`src/rtl/mlbmp_fetch.sv`:
```
`default_nettype none
// ============================================================================
// Module      : mlbmp_fetch
// Description : VRAM byte prefetcher for the 320x240 monochrome bitmap mode.
//               Every bitmap pixel covers 2x2 screen pixels, so one bitmap
//               byte spans 16 screen columns. Once per scanline the row's
//               bitmap bytes are read through a req/gnt + in-order rvalid
//               memory port into a small FIFO, whose head is presented on
//               val for the 16 screen clocks that byte covers.
//
// Ports       : clk         pixel clock
//               rst_n       synchronous reset, active low
//               line_start  1-clk pulse: start fetching the upcoming line
//               line_y      screen row of the upcoming line (9b)
//               posx        current screen column (10b)
//               mem_req     read request, held with mem_addr until mem_gnt
//               mem_addr    {row[7:0], 2'b00, byte[5:0]}
//               mem_gnt     request accepted this clk
//               mem_rvalid  read data valid (in request order)
//               mem_rdata   read data (8b)
//               val         FIFO head byte, 8'h00 when empty
//               underrun    sticky: a pop was required while empty
//               fifo_level  current FIFO occupancy 0..DEPTH
//
// Revision    : 1.0  initial release
// ============================================================================
module mlbmp_fetch #(
    parameter int H_ACTIVE      = 640,
    parameter int BYTES_PER_ROW = 40,
    parameter int DEPTH         = 4
) (
    input  logic        clk,
    input  logic        rst_n,
    input  logic        line_start,
    input  logic [8:0]  line_y,
    input  logic [9:0]  posx,
    output logic        mem_req,
    output logic [15:0] mem_addr,
    input  logic        mem_gnt,
    input  logic        mem_rvalid,
    input  logic [7:0]  mem_rdata,
    output logic [7:0]  val,
    output logic        underrun,
    output logic [2:0]  fifo_level
);

    // ------------------------------------------------------------------------
    // Constants
    // ------------------------------------------------------------------------
    localparam int              c_ptr_w     = (DEPTH > 1) ? $clog2(DEPTH) : 1;
    localparam logic [c_ptr_w-1:0] c_ptr_one = 1;
    localparam logic [2:0]      c_depth_lvl = 3'(DEPTH);
    localparam logic [5:0]      c_last_byte = 6'(BYTES_PER_ROW - 1);
    localparam logic [9:0]      c_h_active  = 10'(H_ACTIVE);

    localparam logic [1:0] c_st_idle  = 2'd0;
    localparam logic [1:0] c_st_fetch = 2'd1;
    localparam logic [1:0] c_st_done  = 2'd2;

    // ------------------------------------------------------------------------
    // State
    // ------------------------------------------------------------------------
    logic [1:0]         r_state;
    logic [1:0]         w_state_nxt;

    logic [7:0]         r_row;        // bitmap row = line_y[8:1]
    logic [5:0]         r_byte;       // next byte index to request
    logic [2:0]         r_out;        // granted reads of this line not yet returned
    logic [7:0]         r_discard;    // returns still owed to abandoned lines
    logic               r_restart;    // clk right after line_start

    logic [7:0]         r_mem [DEPTH];
    logic [c_ptr_w-1:0] r_rd_ptr;
    logic [c_ptr_w-1:0] r_wr_ptr;
    logic [2:0]         r_level;
    logic               r_underrun;

    // ------------------------------------------------------------------------
    // Combinational helpers
    // ------------------------------------------------------------------------
    logic w_gnt;
    logic w_last_byte;
    logic w_credit;
    logic w_pop;
    logic w_empty;
    logic w_full;
    logic w_pop_ok;
    logic w_ret_drop;
    logic w_ret_live;
    logic w_push;
    logic w_unused_ly0;

    // Only the upper 8 bits of the screen row select a bitmap row.
    assign w_unused_ly0 = line_y[0];

    assign w_empty     = (r_level == 3'd0);
    assign w_full      = (r_level == c_depth_lvl);
    assign w_last_byte = (r_byte == c_last_byte);

    // Credit counts FIFO entries plus reads already in flight for this
    // line, so every granted read is guaranteed a slot when it returns.
    assign w_credit = ({1'b0, r_level} + {1'b0, r_out}) < {1'b0, c_depth_lvl};

    // The request is withheld for the clk following line_start so that a
    // request left over from the previous line is withdrawn before the
    // first byte of the new row is asked for.
    assign mem_req  = (r_state == c_st_fetch) && !r_restart && w_credit;
    assign mem_addr = {r_row, 2'b00, r_byte};
    assign w_gnt    = mem_req && mem_gnt;

    // Pop on the last column of each 16-column byte slot, so the next head
    // appears exactly on the following byte boundary.
    assign w_pop    = (posx < c_h_active) && (posx[3:0] == 4'hF);
    assign w_pop_ok = w_pop && !w_empty;

    // Returns are strictly in order: owed returns of abandoned lines are
    // consumed first, anything after that belongs to the current line.
    assign w_ret_drop = mem_rvalid && (r_discard != 8'd0);
    assign w_ret_live = mem_rvalid && !w_ret_drop;
    // Data arriving with line_start belongs to the line being abandoned.
    assign w_push     = w_ret_live && !line_start;

    // ------------------------------------------------------------------------
    // FSM
    // ------------------------------------------------------------------------
    always_ff @(posedge clk) begin
        if (!rst_n) begin
            r_state <= c_st_idle;
        end else begin
            r_state <= w_state_nxt;
        end
    end

    always_comb begin
        w_state_nxt = r_state;
        case (r_state)
            c_st_idle: begin
                if (line_start) begin
                    w_state_nxt = c_st_fetch;
                end
            end
            c_st_fetch: begin
                if (line_start) begin
                    w_state_nxt = c_st_fetch;
                end else if (w_gnt && w_last_byte) begin
                    w_state_nxt = c_st_done;
                end
            end
            c_st_done: begin
                if (line_start) begin
                    w_state_nxt = c_st_fetch;
                end
            end
            default: begin
                w_state_nxt = c_st_idle;
            end
        endcase
    end

    // ------------------------------------------------------------------------
    // Counters and FIFO control
    // ------------------------------------------------------------------------
    always_ff @(posedge clk) begin
        if (!rst_n) begin
            r_row      <= 8'd0;
            r_byte     <= 6'd0;
            r_out      <= 3'd0;
            r_discard  <= 8'd0;
            r_restart  <= 1'b0;
            r_rd_ptr   <= '0;
            r_wr_ptr   <= '0;
            r_level    <= 3'd0;
            r_underrun <= 1'b0;
        end else begin
            r_restart <= line_start;

            if (w_pop && w_empty) begin
                r_underrun <= 1'b1;
            end

            if (line_start) begin
                r_row    <= line_y[8:1];
                r_byte   <= 6'd0;
                r_out    <= 3'd0;
                // Everything still in flight for the old line, including a
                // grant taken this clk, is owed as a discard; a return in
                // this same clk has already been paid off.
                r_discard <= r_discard + 8'(r_out) + 8'(w_gnt) - 8'(mem_rvalid);
                r_rd_ptr <= '0;
                r_wr_ptr <= '0;
                r_level  <= 3'd0;
            end else begin
                // The counter parks on the last byte once it is granted.
                if (w_gnt && !w_last_byte) begin
                    r_byte <= r_byte + 6'd1;
                end
                r_out <= r_out + 3'(w_gnt) - 3'(w_ret_live);
                if (w_ret_drop) begin
                    r_discard <= r_discard - 8'd1;
                end
                if (w_push) begin
                    r_wr_ptr <= r_wr_ptr + c_ptr_one;
                end
                if (w_pop_ok) begin
                    r_rd_ptr <= r_rd_ptr + c_ptr_one;
                end
                // A pop of an empty FIFO takes nothing, so a byte pushed in
                // that same clk is kept as the new head.
                r_level <= r_level + 3'(w_push) - 3'(w_pop_ok);
            end
        end
    end

    // FIFO storage carries no reset; emptiness is tracked by r_level.
    always_ff @(posedge clk) begin
        if (w_push) begin
            r_mem[r_wr_ptr] <= mem_rdata;
        end
    end

    // ------------------------------------------------------------------------
    // Outputs
    // ------------------------------------------------------------------------
    assign val        = w_empty ? 8'h00 : r_mem[r_rd_ptr];
    assign underrun   = r_underrun;
    assign fifo_level = r_level;

    // ------------------------------------------------------------------------
    // Design checks
    // ------------------------------------------------------------------------
    a_no_push_full : assert property (@(posedge clk) disable iff (!rst_n)
        !(w_push && w_full && !w_pop));

    a_credit_bound : assert property (@(posedge clk) disable iff (!rst_n)
        ({1'b0, r_level} + {1'b0, r_out}) <= {1'b0, c_depth_lvl});

endmodule

`default_nettype wire

```
`config.mk`:
```
export PLATFORM = ihp-sg13g2
export DESIGN_NAME = mlbmp_fetch
export DESIGN_NICKNAME = d
export VERILOG_FILES = /design/src/rtl/mlbmp_fetch.sv
export SDC_FILE = /design/constraint.sdc
export NUM_CORES = 1
export LEC_CHECK = 0
export CAP_MARGIN = 20
export CORE_ASPECT_RATIO = 0.7
export CORE_MARGIN = 20
export CORE_UTILIZATION = 30
export CTS_BUF_LIST = sg13g2_buf_4 sg13g2_buf_8
export DETAILED_ROUTE_END_ITERATION = 16
export DONT_BUFFER_PORTS = 1
export PLACE_DENSITY = 0.44
export SETUP_SLACK_MARGIN = 0.1
export SLEW_MARGIN = 20
export SYNTH_ARGS = -nofsm -noshare
export SYNTH_HDL_FRONTEND = slang
export SYNTH_SLANG_ARGS = --single-unit
```
`constraint.sdc`:
```
create_clock -name clk -period 1.9 [get_ports clk]
set_input_delay 0.19 -clock clk [delete_from_list [all_inputs] [get_ports clk]]
set_output_delay 0.19 -clock clk [all_outputs]
set_load 0.02 [all_outputs]
```
== After elaboration in Yosys (flattened, before gate mapping) ==
Memory sizes are Yosys's and may differ from the RTL's. A register that Yosys moved wholly into a read port is not among the register bits.
Index checks and enable logic that the tools add are counted.

* Register bits after elaboration: 36
* Bits in writable memories: 32
* Input bits: 32
* Output and inout bits: 29
* Logic and storage cells: 66
* Memories: 1

{| class="wikitable"
|+ Memory list
! name !! words !! bits a word !! rd ports !! clocked after memory_dff !! write ports !! line !! RTL
|-
| r_mem || 4 || 8 || 1 || 1 || 1 || 72 || <nowiki>logic [7:0] r_mem [DEPTH];</nowiki>
|}

* Add/subtract/negate cells: 12
* $lt $le $gt $ge: 2
* Equality and inequality tests: 6
* Muxes and demuxes: 11
* Bitwise gates (word level): 1
* Reductions and logical operators: 23

{| class="wikitable"
|+ Operators by type and width
! cell !! count
|-
| 8-bit two-way mux || 3
|-
| 1-bit logical AND || 11
|-
| 10-bit < comparator (second input constant) || 1
|-
| 2-bit two-way mux || 5
|-
| 8-bit by 1-bit adder with 8-bit output || 1
|-
| 8-bit by 3-bit adder with 8-bit output || 1
|-
| 8-bit nonzero test || 1
|-
| 8-bit by 1-bit subtractor with 8-bit output || 1
|-
| 8-bit by 1-bit subtractor with 8-bit output (second input constant) || 1
|-
| 3-bit by 1-bit adder with 3-bit output || 2
|-
| 6-bit by 1-bit adder with 6-bit output (second input constant) || 1
|-
| 6-bit == test (second input constant) || 1
|-
| 3-bit by 1-bit subtractor with 3-bit output || 2
|-
| 1-bit zero test || 5
|-
| 2-bit by 1-bit adder with 2-bit output (second input constant) || 2
|-
| 3-bit by 3-bit adder with 4-bit output || 1
|-
| 4-bit == test (second input constant) || 1
|-
| 4-bit by 3-bit < comparator with 1-bit output (second input constant) || 1
|-
| 2-bit case mux with 2 select lines || 1
|-
| 2-bit OR reduction || 2
|-
| 3-bit zero test || 1
|-
| 3-bit by 2-bit inequality test with 1-bit output (second input constant) || 1
|-
| 2-bit by 1-bit == test with 1-bit output (second input constant) || 1
|-
| 2-bit == test (second input constant) || 1
|-
| other kinds (6) || 7
|}

== Depth between registers and ports, before layout ==
Gate-level depths: netlist of the first run.

* Depth in word-level cells: 8
* Depth in mapped cells: 9
* Depth with buffers taken out: 8

== Worst setup path before layout of the first run ==
OpenSTA, ideal clock, no wires.

* Path kind: register -> register
* Start: register r_level[1] (netlist: fifo_level[1])
* End: register r_discard[4]
* Setup time: 0.126 ns
* Data arrival time: 1.369 ns
* Data required time: 1.774 ns
* Path slack: 0.405 ns
* Stages on the path, launching flop included: 9
* Path buffers: 0
* Clock period less this slack: 1.495 ns
* Cell sequence: dfrbpq_1 a22oi_1 nor2_1 o21ai_1 a221oi_1 o21ai_1 a21oi_1 nand3_1 a21oi_1

* Longest elaborated chain between the ends: 7

{| class="wikitable"
|+ RTL lines
! what !! line !! RTL
|-
| start, declared || 75 || <nowiki>logic [2:0] r_level;</nowiki>
|-
| start signal, assigned || 209 || <nowiki>r_level <= r_level + 3'(w_push) - 3'(w_pop_ok);</nowiki>
|-
| 3-bit by 3-bit adder with 4-bit output || 102 || <nowiki>assign w_credit = ({1'b0, r_level} + {1'b0, r_out}) < {1'b0, c_depth_lvl};</nowiki>
|-
| 4-bit by 3-bit < comparator with 1-bit output || 102 ||
|-
| 1-bit logical AND || 107 || <nowiki>assign mem_req = (r_state == c_st_fetch) && !r_restart && w_credit;</nowiki>
|-
| 1-bit logical AND || 109 || <nowiki>assign w_gnt = mem_req && mem_gnt;</nowiki>
|-
| 8-bit by 1-bit adder with 8-bit output || 188 || <nowiki>r_discard <= r_discard + 8'(r_out) + 8'(w_gnt) - 8'(mem_rvalid);</nowiki>
|-
| 8-bit by 1-bit subtractor with 8-bit output || 188 ||
|-
| 8-bit two-way mux || 181 || <nowiki>if (line_start) begin</nowiki>
|-
| end signal, assigned || 188 ||
|-
| end signal, assigned || 199 || <nowiki>r_discard <= r_discard - 8'd1;</nowiki>
|-
| end, declared || 69 || <nowiki>logic [7:0] r_discard;</nowiki>
|}

No other way between the ends.
A chain may end at the register's enable or synchronous reset.

== Final worst setup path of the first run ==
* Start: register r_out[2]
* End: register r_discard[4]

* Longest elaborated chain between the ends: 7
* Elaborated cells on any way between the ends: 8
* Classes of those cells: 4 x add/sub; 1 x order compare; 1 x mux; 2 x reduce/logical

{| class="wikitable"
|+ RTL lines
! what !! line !! RTL
|-
| start, declared || 68 || <nowiki>logic [2:0] r_out;</nowiki>
|-
| start signal, assigned || 197 || <nowiki>r_out <= r_out + 3'(w_gnt) - 3'(w_ret_live);</nowiki>
|-
| 3-bit by 3-bit adder with 4-bit output || 102 ||
|-
| 4-bit by 3-bit < comparator with 1-bit output || 102 ||
|-
| 1-bit logical AND || 107 ||
|-
| 1-bit logical AND || 109 ||
|-
| 8-bit by 1-bit adder with 8-bit output * || 188 ||
|-
| 8-bit by 1-bit subtractor with 8-bit output * || 188 ||
|-
| 8-bit two-way mux * || 181 ||
|}

Every way passes the cells marked *; elsewhere a longest branch is shown, timed or not.

==> impl_metrics.toml, run 1 <==
[sta]
period_share_pct = 87.2
tns_ns = 0
slew_headroom_pct = 82.0
hold_viol_final = 0
worstMarginPinSlew_ns = 0.451
maxSlewViolCount = 0
drv_fanout = 1
setup_violations = 0
fin_crit_ns = 1.66
grt_setup_unrepaired = "no"
holdWs_ns = 0.0385
skew_ns = 0.00466
max_freq_mhz = 603

[die]
fp.dieH_um = 166
start_util_pct = 31.3
io_pins = 61
rows = 32
die_x_um = 220
die-area_mm2 = 0.0365
tap_cells = 0
core-area_mm2 = 0.0217

[power_and_ir_drop]
leakagePower_nw = 896
cellPowerDensity_mw_per_mm2 = 555
vdd_drop_max_mv = 4.48

[yosys]
ys_ff_latch = 70
synth_top_area_cell = "dfrbpq_1"
synthSimpleGateAreaFrac_pct = 18.7
synth_compound_area_share_pct = 8.60
ys_types = 35
yosys.area_share.xor_xnor_pct = 4.70
synth_area_per_cell_um2 = 18.4
ys_warn_count = 1
netlist.area_leader.share_pct = 50.5
synth_comb_area_leader = "simple AND/OR/NAND/NOR gates"
synth_ff_type = "dfrbpq_1"
synthMuxAreaShare_pct = 14.1
yosysSeqAreaShare_pct = 50.5
synthTopCellsByArea = "dfrbpq_1, mux2_1, mux4_1"
netlist_area_mm2 = 0.00679
syn_inst = 370

[setup_path]
cp-startpoint = "r_out[2]"
critPathKind = "flip-flop to flip-flop"
cp.arrival_ns = 1.76
crit_path_end_kind = "flip-flop"
worstPathMaxFanout = 7
worstPathCellList = "nor4_2 -> nand3_1 -> o21ai_1 -> a221oi_1 -> buf_2 -> o21ai_1 -> a21oi_1 -> a21o_1 -> a21oi_1"
slowest_delay_ns = 0.25
cp-start-kind = "flip-flop"
cp.required_ns = 2.00
crit_buf_inv = 1
cp_slowest_cell = "dfrbpq_1"
critical_path.top_delay_family = "compound AO/OA/AOI/OAI gates"
r2r_start = "r_out[2]"

[grt]
grt_pass1_vias = 2906
grt_use_total_pct = 4.87
grt.overflow.total = 0
grt_pass1_wl_um = 19800
antenna_found_initial = 0
grt_max_degree = 22

[route]
highest_layer = "Metal4"
postRouteAntennaNets = 0
wl_metal2_um = 6020
wl_um = 12600
vias_per_cell = 5.74
metal4_length_um = 89
drt_iter0_drc = 64
vias = 2734
wl_per_cell_um = 26.5
drc = 0
route.metal3.wl_um = 6520
firstDrtPassIters = 4

[clock_tree]
cts-root-buf = "buf_8"
path_clk_slew_ns = 0.03
cts_hold_buf = 0
clk_path_buf_depth = 2
clock_latency_ns = 0.23
numCtsBuffers = 17
cts.sinks = 70
htree_levels = 4
cts_tree = "built"
cts-resized-gates = 0

[layout]
area.growth.synth_to_final_pct = 15.0
drive_gt1_share_pct = 7.14
nets = 500
instances_no_fill = 476
antenna_cells_inserted = 0
most-common-layout-cells = "dfrbpq_1, tiehi, mux2_1"
fillers = 1397

[placed_design]
dp.cells = 448
port_buffers = 0
globalplace.congestion = 0.502
dp_hpwl_um = 9670

[outcome]
violations = "max-fanout violations"
status = "finished with violations"

[job]
cap_viol_max_count = 0

[min_path]
min-delay-start = "line_start"
hold_path.class = "input pin to flip-flop"
cell type report:
| type | instances | area (um^2) | area share [%] |
|---|---|---|---|
| clock buffers | 17 | 401 | 5.13 |
| clock inverters | 10 | 54.4 | 0.697 |
| flip-flops and latches | 70 | 3430 | 43.9 |
| inverters | 14 | 76.2 | 0.975 |
| repair buffers | 26 | 198 | 2.53 |
| tie cells | 72 | 523 | 6.69 |
| multi-input cells | 267 | 3130 | 40.1 |
power by group:
part / switching [mW] / internal (mW)
sequential: 0.118 / 2.26
clock: 0.426 / 0.666
combinational: 0.425 / 0.438
total: 0.968 / 3.37
path summary, 6_finish.rpt:
kind | to | depth (start not counted) | slack, ns
max reg2reg | r_discard[4] | 9 | 0.24
max | r_discard[4] | 9 | 0.24
min reg2reg | r_mem[2][1] | 1 | 0.32
min | r_discard[2] | 1 | 0.04
sequential cells by signal (all words and copies together), names as in the netlist, named ones only:
signal	flops
r_mem	32
underrun	1
r_out	3
fifo_level	3
r_wr_ptr	2
r_restart	1
r_row	8
r_byte	6
r_state	2
r_discard	8
r_rd_ptr	2
worst reg2reg max path, stage delays in order, from the launching register on:
cell and delay (ns):
dfrbpq_1 0.25, nor4_2 0.16, nand3_1 0.17, o21ai_1 0.14, a221oi_1 0.10, buf_2 0.12
o21ai_1 0.25, a21oi_1 0.15, a21o_1 0.14, a21oi_1 0.06
metal layers:
metal   global-route usage [%]  vias to the layer above
Metal1                       -                     1486
Metal5                       0                        -
Metal2                    10.3                     1231
Metal4                       0                        0
Metal3                    9.27                       17
cell usage after synthesis (3+ instances only):
| library cell | number |
|---|---|
| dfrbpq_1 | 70 |
| nand3b_1 | 3 |
| nand2_1 | 34 |
| o21ai_1 | 21 |
| nand2b_1 | 7 |
| buf_1 | 14 |
| xnor2_1 | 17 |
| nand3_1 | 10 |
| a21oi_1 | 24 |
| a22oi_1 | 6 |
| a221oi_1 | 5 |
| a21o_1 | 3 |
| nor4_2 | 3 |
| mux2_1 | 36 |
| nor4_1 | 3 |
| nor2_1 | 34 |
| mux4_1 | 8 |
| xor2_1 | 5 |
| and2_1 | 5 |
| nor2b_1 | 11 |
| inv_1 | 14 |
| nand4_1 | 3 |
| nor3_1 | 15 |
stage by stage:
stage	area, um^2	setup WS (ns)	utilization [%]	power [mW]
6_report	7810	0.243	36.0	4.34
5_1_grt	7810	0.101	36.0	4.55
4_1_cts	7810	0.245	35.9	4.37
3_5_place_dp	7350	0.255	33.8	3.25
3_3_place_gp	7350	0.264	33.8	3.25
2_1_floorplan	7300	0.405	-	3.06
logic make-up (layout without fill, tap and decap cells):
group / Yosys count / after routing
buffers and inverters: 31 / 67
xor gates and xnor gates: 22 / 22
and+or+nand+nor: 142 / 142
AOI/OAI and AO/OA: 59 / 59
muxes: 44 / 44
DFF: 70 / 70
other: 2 / 72
what timing repair did:
action                                  in CTS  in global routing
setup buffers                                0                  1
endpoints found under the setup margin       0                  1
endpoints found under the hold margin        0                  0
Power figures use the tool's default switching activity.
==> run 2: changes to the inputs <==
--- a/config.mk
+++ b/config.mk
@@ -12,6 +12,7 @@
 export CTS_BUF_LIST = sg13g2_buf_4 sg13g2_buf_8
 export DETAILED_ROUTE_END_ITERATION = 16
 export DONT_BUFFER_PORTS = 1
+export MAX_ROUTING_LAYER = Metal4
 export PLACE_DENSITY = 0.44
 export SETUP_SLACK_MARGIN = 0.1
 export SLEW_MARGIN = 20
==> run 2 against run 1 <==
Final cell count decreased by 0.21%. Flip-flop and latch count stayed put. Critical path depth unchanged. First-iteration DRC count did not move. Global-route usage is 1.9 points higher. Non-clock buffer count is 1 lower. Design area down 0.12%. Largest power group unchanged. The run still ends with max-fanout violations unresolved. Combinational power decreased by 1%. Critical path type unchanged. Sequential share of layout area grew 0.051 points. Hold slack about the same. Utilization about the same. Fmax fell by 0.34%.
==> impl_metrics.toml, run 2 (same netlist as run 1, synthesis figures left out) <==
[outcome]
status = "finished with violations"
violations = "max-fanout violations"

[clock_tree]
clk_path_buf_depth = 2
htree_levels = 4
clock_latency_ns = 0.23
cts.sinks = 70
post_cts.repair.setup_buffers = 0
cts_tree = "built"
cts-root-buf = "buf_8"
path_clk_slew_ns = 0.03
numCtsBuffers = 17
cts_hold_buf = 0
cts-resized-gates = 0

[sta]
slew_headroom_pct = 82.1
fin_crit_ns = 1.66
drv_fanout = 1
maxSlewViolCount = 0
setup_violations = 0
tns_ns = 0
skew_ns = 0.00486
worstMarginPinSlew_ns = 0.448
grt_setup_unrepaired = "no"
max_freq_mhz = 601
hold_viol_final = 0
period_share_pct = 87.5

[route]
vias_per_cell = 5.71
wl_per_cell_um = 26.5
vias = 2711
drt_iter0_drc = 64
postRouteAntennaNets = 0
drc = 0
firstDrtPassIters = 4
wl_um = 12600

[die]
die-area_mm2 = 0.0365
tap_cells = 0
die_x_um = 220
fp.dieH_um = 166
start_util_pct = 31.3
rows = 32
core-area_mm2 = 0.0217
io_pins = 61

[setup_path]
cp_slowest_cell = "a221oi_1"
reg2reg_to = "r_discard[6]"
worstPathCellList = "nand2b_2 -> or2_1 -> or2_1 -> a221oi_1 -> buf_1 -> nand4_1 -> inv_1 -> nor3_1 -> a221oi_1"
cp-startpoint = "r_discard[0]"
cp.arrival_ns = 1.75
ff2ff_setup_slack_ns = 0.24
cp.required_ns = 1.99
cp-start-kind = "flip-flop"
critical_path.top_delay_family = "simple AND/OR/NAND/NOR gates"
worstPathMaxFanout = 6
crit_path_end_kind = "flip-flop"
r2r_cells = 9
slowest_delay_ns = 0.25
crit_buf_inv = 2
critPathKind = "flip-flop to flip-flop"
r2r_start = "r_discard[0]"

[layout]
fillers = 1397
antenna_cells_inserted = 0
largest_reg_flops = 32
area.growth.synth_to_final_pct = 14.9
largestRegisters = "r_mem: 32 flops, r_discard: 8 flops, r_row: 8 flops"
most-common-layout-cells = "dfrbpq_1, tiehi, mux2_1"
drive_gt1_share_pct = 6.95
nets = 499
largest-register = "r_mem"

[grt]
grt_use_total_pct = 6.74
grt_pass1_vias = 2921
grt.overflow.total = 0
grt_pass1_wl_um = 19900
antenna_found_initial = 0
grt_max_degree = 22

[placed_design]
globalplace.congestion = 0.621
dp_hpwl_um = 9670
port_buffers = 0

[min_path]
min-delay-start = "line_start"
min_to = "r_discard[2]"
hold_path.class = "input pin to flip-flop"
hold_path_depth = 1

[power_and_ir_drop]
cellPowerDensity_mw_per_mm2 = 554
totalPowerFinal_mw = 4.32
leakagePower_nw = 896
vdd_drop_max_mv = 4.47

[job]
cap_viol_max_count = 0
## run 2: cell type report
type / instances / area, um^2 / area share, %
Tie cell: 72 / 523 / 6.69
Clock inverter: 10 / 54.4 / 0.697
Sequential cell: 70 / 3430 / 43.9
Multi-Input combinational cell: 267 / 3130 / 40.1
Timing Repair Buffer: 25 / 189 / 2.42
Clock buffer: 17 / 401 / 5.14
Inverter: 14 / 76.2 / 0.976
## run 2: worst reg2reg max path, stage by stage, from the launching register on
cell and delay, ns:
dfrbpq_1 0.20, nand2b_2 0.17, or2_1 0.20, or2_1 0.13, a221oi_1 0.25, buf_1 0.15, nand4_1 0.19, inv_1 0.06
nor3_1 0.05, a221oi_1 0.12
## run 2: report_power, final
| part | switching (mW) | internal (mW) |
|---|---|---|
| clock network | 0.423 | 0.666 |
| logic | 0.420 | 0.431 |
| registers | 0.118 | 2.26 |
| total | 0.961 | 3.36 |
## run 2: how the worst max path moves through the flow
| stage | end | slack [ns] | cells after the start |
|---|---|---|---|
| after floorplan | r_discard[4] | 0.41 | 8 |
| after global placement | r_discard[6] | 0.26 | 9 |
| after detailed placement | r_discard[6] | 0.26 | 9 |
| after CTS | r_discard[6] | 0.25 | 9 |
| after global routing | r_discard[6] | 0.10 | 9 |
| final | r_discard[6] | 0.24 | 9 |
## run 2: metal layers
metal   GRT usage, %  wire, um  share of wire, %
Metal5             -         0                 0
Metal4             0        87              0.69
Metal3          9.26      6530                52
Metal2          10.3      5990                47
## run 2: stage by stage
| stage | setup WS, ns | hold WS (ns) | area (um^2) | cells | utilization [%] |
|---|---|---|---|---|---|
| 2_1_floorplan | 0.405 | 0.277 | 7300 | 440 | - |
| 3_3_place_gp | 0.264 | 0.282 | 7350 | 448 | 33.8 |
| 3_5_place_dp | 0.255 | 0.285 | 7350 | 448 | 33.8 |
| 4_1_cts | 0.245 | 0.0305 | 7810 | 475 | 35.9 |
| 5_1_grt | 0.101 | 0.0412 | 7810 | 475 | 35.9 |
| 6_report | 0.237 | 0.0385 | 7810 | 475 | 35.9 |
==> run 3: changes to the inputs <==
--- a/config.mk
+++ b/config.mk
@@ -14,6 +14,7 @@
 export DONT_BUFFER_PORTS = 1
 export MAX_ROUTING_LAYER = Metal4
 export PLACE_DENSITY = 0.44
+export REMOVE_ABC_BUFFERS = 1
 export SETUP_SLACK_MARGIN = 0.1
 export SLEW_MARGIN = 20
 export SYNTH_ARGS = -nofsm -noshare
==> run 3 against run 2 <==
The flow still finishes with violations (max-fanout violations). Utilization is 0.25 points higher. Global-route usage hardly changed. Total power is 0.75% higher. Fmax is 1.1% lower. Sequential power hardly changed. Non-clock buffer count is 7 higher. Critical path depth stayed put. Setup slack worse by 0.019 ns. Register-to-register slack worse by 0.02 ns. Routed wire length is 0.79% higher. Clock skew is 0.0018 ns higher. Clock power hardly changed. Critical endpoint is now r_discard[7]. Largest power group unchanged.
==> impl_metrics.toml, run 3 (same netlist as run 1, synthesis figures left out) <==
[setup_path]
crit_path_end_kind = "flip-flop"
cp_slowest_cell = "dfrbpq_1"
critPathKind = "flip-flop to flip-flop"
critical_path.most_common_cell = "o21ai_1"
worstPathMaxFanout = 7
cp.required_ns = 1.99
critical_path.top_delay_family = "compound AO/OA/AOI/OAI gates"
worstPathCellList = "nor4_2 -> nand3_1 -> o21ai_1 -> a221oi_1 -> o21ai_1 -> buf_2 -> nand2b_2 -> o21ai_1 -> a221oi_1"
cp.arrival_ns = 1.77
cp-start-kind = "flip-flop"
slowest_delay_ns = 0.24
crit_buf_inv = 1

[power_and_ir_drop]
cellPowerDensity_mw_per_mm2 = 554
leakagePower_nw = 898
totalPowerFinal_mw = 4.35
vdd_drop_max_mv = 3.95

[route]
vias_per_cell = 5.63
vias = 2714
firstDrtPassIters = 4
wl_per_cell_um = 26.4
drt_iter0_drc = 124
wl_um = 12700
drc = 0
postRouteAntennaNets = 0

[clock_tree]
cts_tree = "built"
cts-root-buf = "buf_8"
clock_latency_ns = 0.23
numCtsBuffers = 17
clk_path_buf_depth = 2
htree_levels = 4
cts-resized-gates = 0
path_clk_slew_ns = 0.03
cts.sinks = 70

[placed_design]
port_buffers = 0
globalplace.congestion = 0.629
dp_hpwl_um = 9750

[sta]
slew_headroom_pct = 82.8
tns_ns = 0
skew_ns = 0.00662
holdWs_ns = 0.0413
grt_setup_unrepaired = "no"
max_freq_mhz = 595
worstMarginPinSlew_ns = 0.431
period_share_pct = 88.5
maxSlewViolCount = 0
drv_fanout = 1
setup_violations = 0
hold_viol_final = 0
fin_crit_ns = 1.68

[outcome]
violations = "max-fanout violations"
status = "finished with violations"

[layout]
area.growth.synth_to_final_pct = 15.7
largestRegisters = "r_mem: 32 flops, r_discard: 8 flops, r_row: 8 flops"
antenna_cells_inserted = 0
largest_reg_flops = 32
most-common-layout-cells = "dfrbpq_1, tiehi, mux2_1"
drive_gt1_share_pct = 7.26
nets = 506
largest-register = "r_mem"

[die]
core-area_mm2 = 0.0217
start_util_pct = 31.3
io_pins = 61
tap_cells = 0
die-area_mm2 = 0.0365
fp.dieH_um = 166
die_x_um = 220
rows = 32

[grt]
antenna_found_initial = 0
grt_pass1_wl_um = 19900
grt_use_total_pct = 6.76
grt_pass1_vias = 2935
grt_max_degree = 22
grt.overflow.total = 0

[job]
cap_viol_max_count = 0

[min_path]
hold_path.class = "input pin to flip-flop"
-- run 3: changes by cell type in the layout (fill, tap and decap cells not counted) --
| cell | previous run | this run |
|---|---|---|
| buf_2 | 4 | 6 |
| buf_1 | 21 | 26 |
-- run 3: layout make-up --
type                            instances  area (um^2)
Clock buffer                           17          401
Clock inverter                         10         54.4
Fill cell                            1386        13900
Inverter                               14         76.2
Multi-Input combinational cell        267         3130
Sequential cell                        70         3430
Tie cell                               72          523
Timing Repair Buffer                   32          243
-- run 3: per-layer routing --
metal | part of all wire (%) | routed length (um) | track usage (%)
Metal4 | 0.93 | 118 | 0
Metal2 | 47 | 5910 | 10.0
Metal3 | 53 | 6670 | 9.50
Metal5 | 0 | 0 | -
-- run 3: worst paths after layout --
check / from / end / slack [ns] / depth (start not counted)
max: r_out[2] / r_discard[7] / 0.22 / 9
min: line_start / r_discard[2] / 0.04 / 1
max reg2reg: r_out[2] / r_discard[7] / 0.22 / 9
min reg2reg: r_mem[0][3] / r_mem[0][3] / 0.32 / 1
-- run 3: worst register-to-register path: cells and delay by family (launching register included) --
kind | cells | stage delay [ns]
AO/OA/AOI/OAI | 5 | 0.68
buffers and inverters | 1 | 0.13
AND/OR/NAND/NOR | 3 | 0.50
flip-flops | 1 | 0.24
-- run 3: repair_timing --
action                     CTS  global route
setup endpoints to repair    0             5
setup buffers                0             7
hold buffers                 0             0
-- run 3: through the flow --
stage / cell area [um^2] / setup slack [ns] / utilization, % / cells
after CTS: 7810 / 0.104 / 35.9 / 475
after floorplan: 7160 / 0.349 / - / 423
after global routing: 7860 / 0.0712 / 36.2 / 482
after global placement: 7350 / 0.186 / 33.8 / 448
after detailed placement: 7350 / 0.0984 / 33.8 / 448
final: 7860 / 0.218 / 36.2 / 482
-- run 3: power breakdown --
group | internal [mW] | switching, mW
Clock | 0.666 | 0.422
Sequential | 2.26 | 0.111
Combinational | 0.447 | 0.445
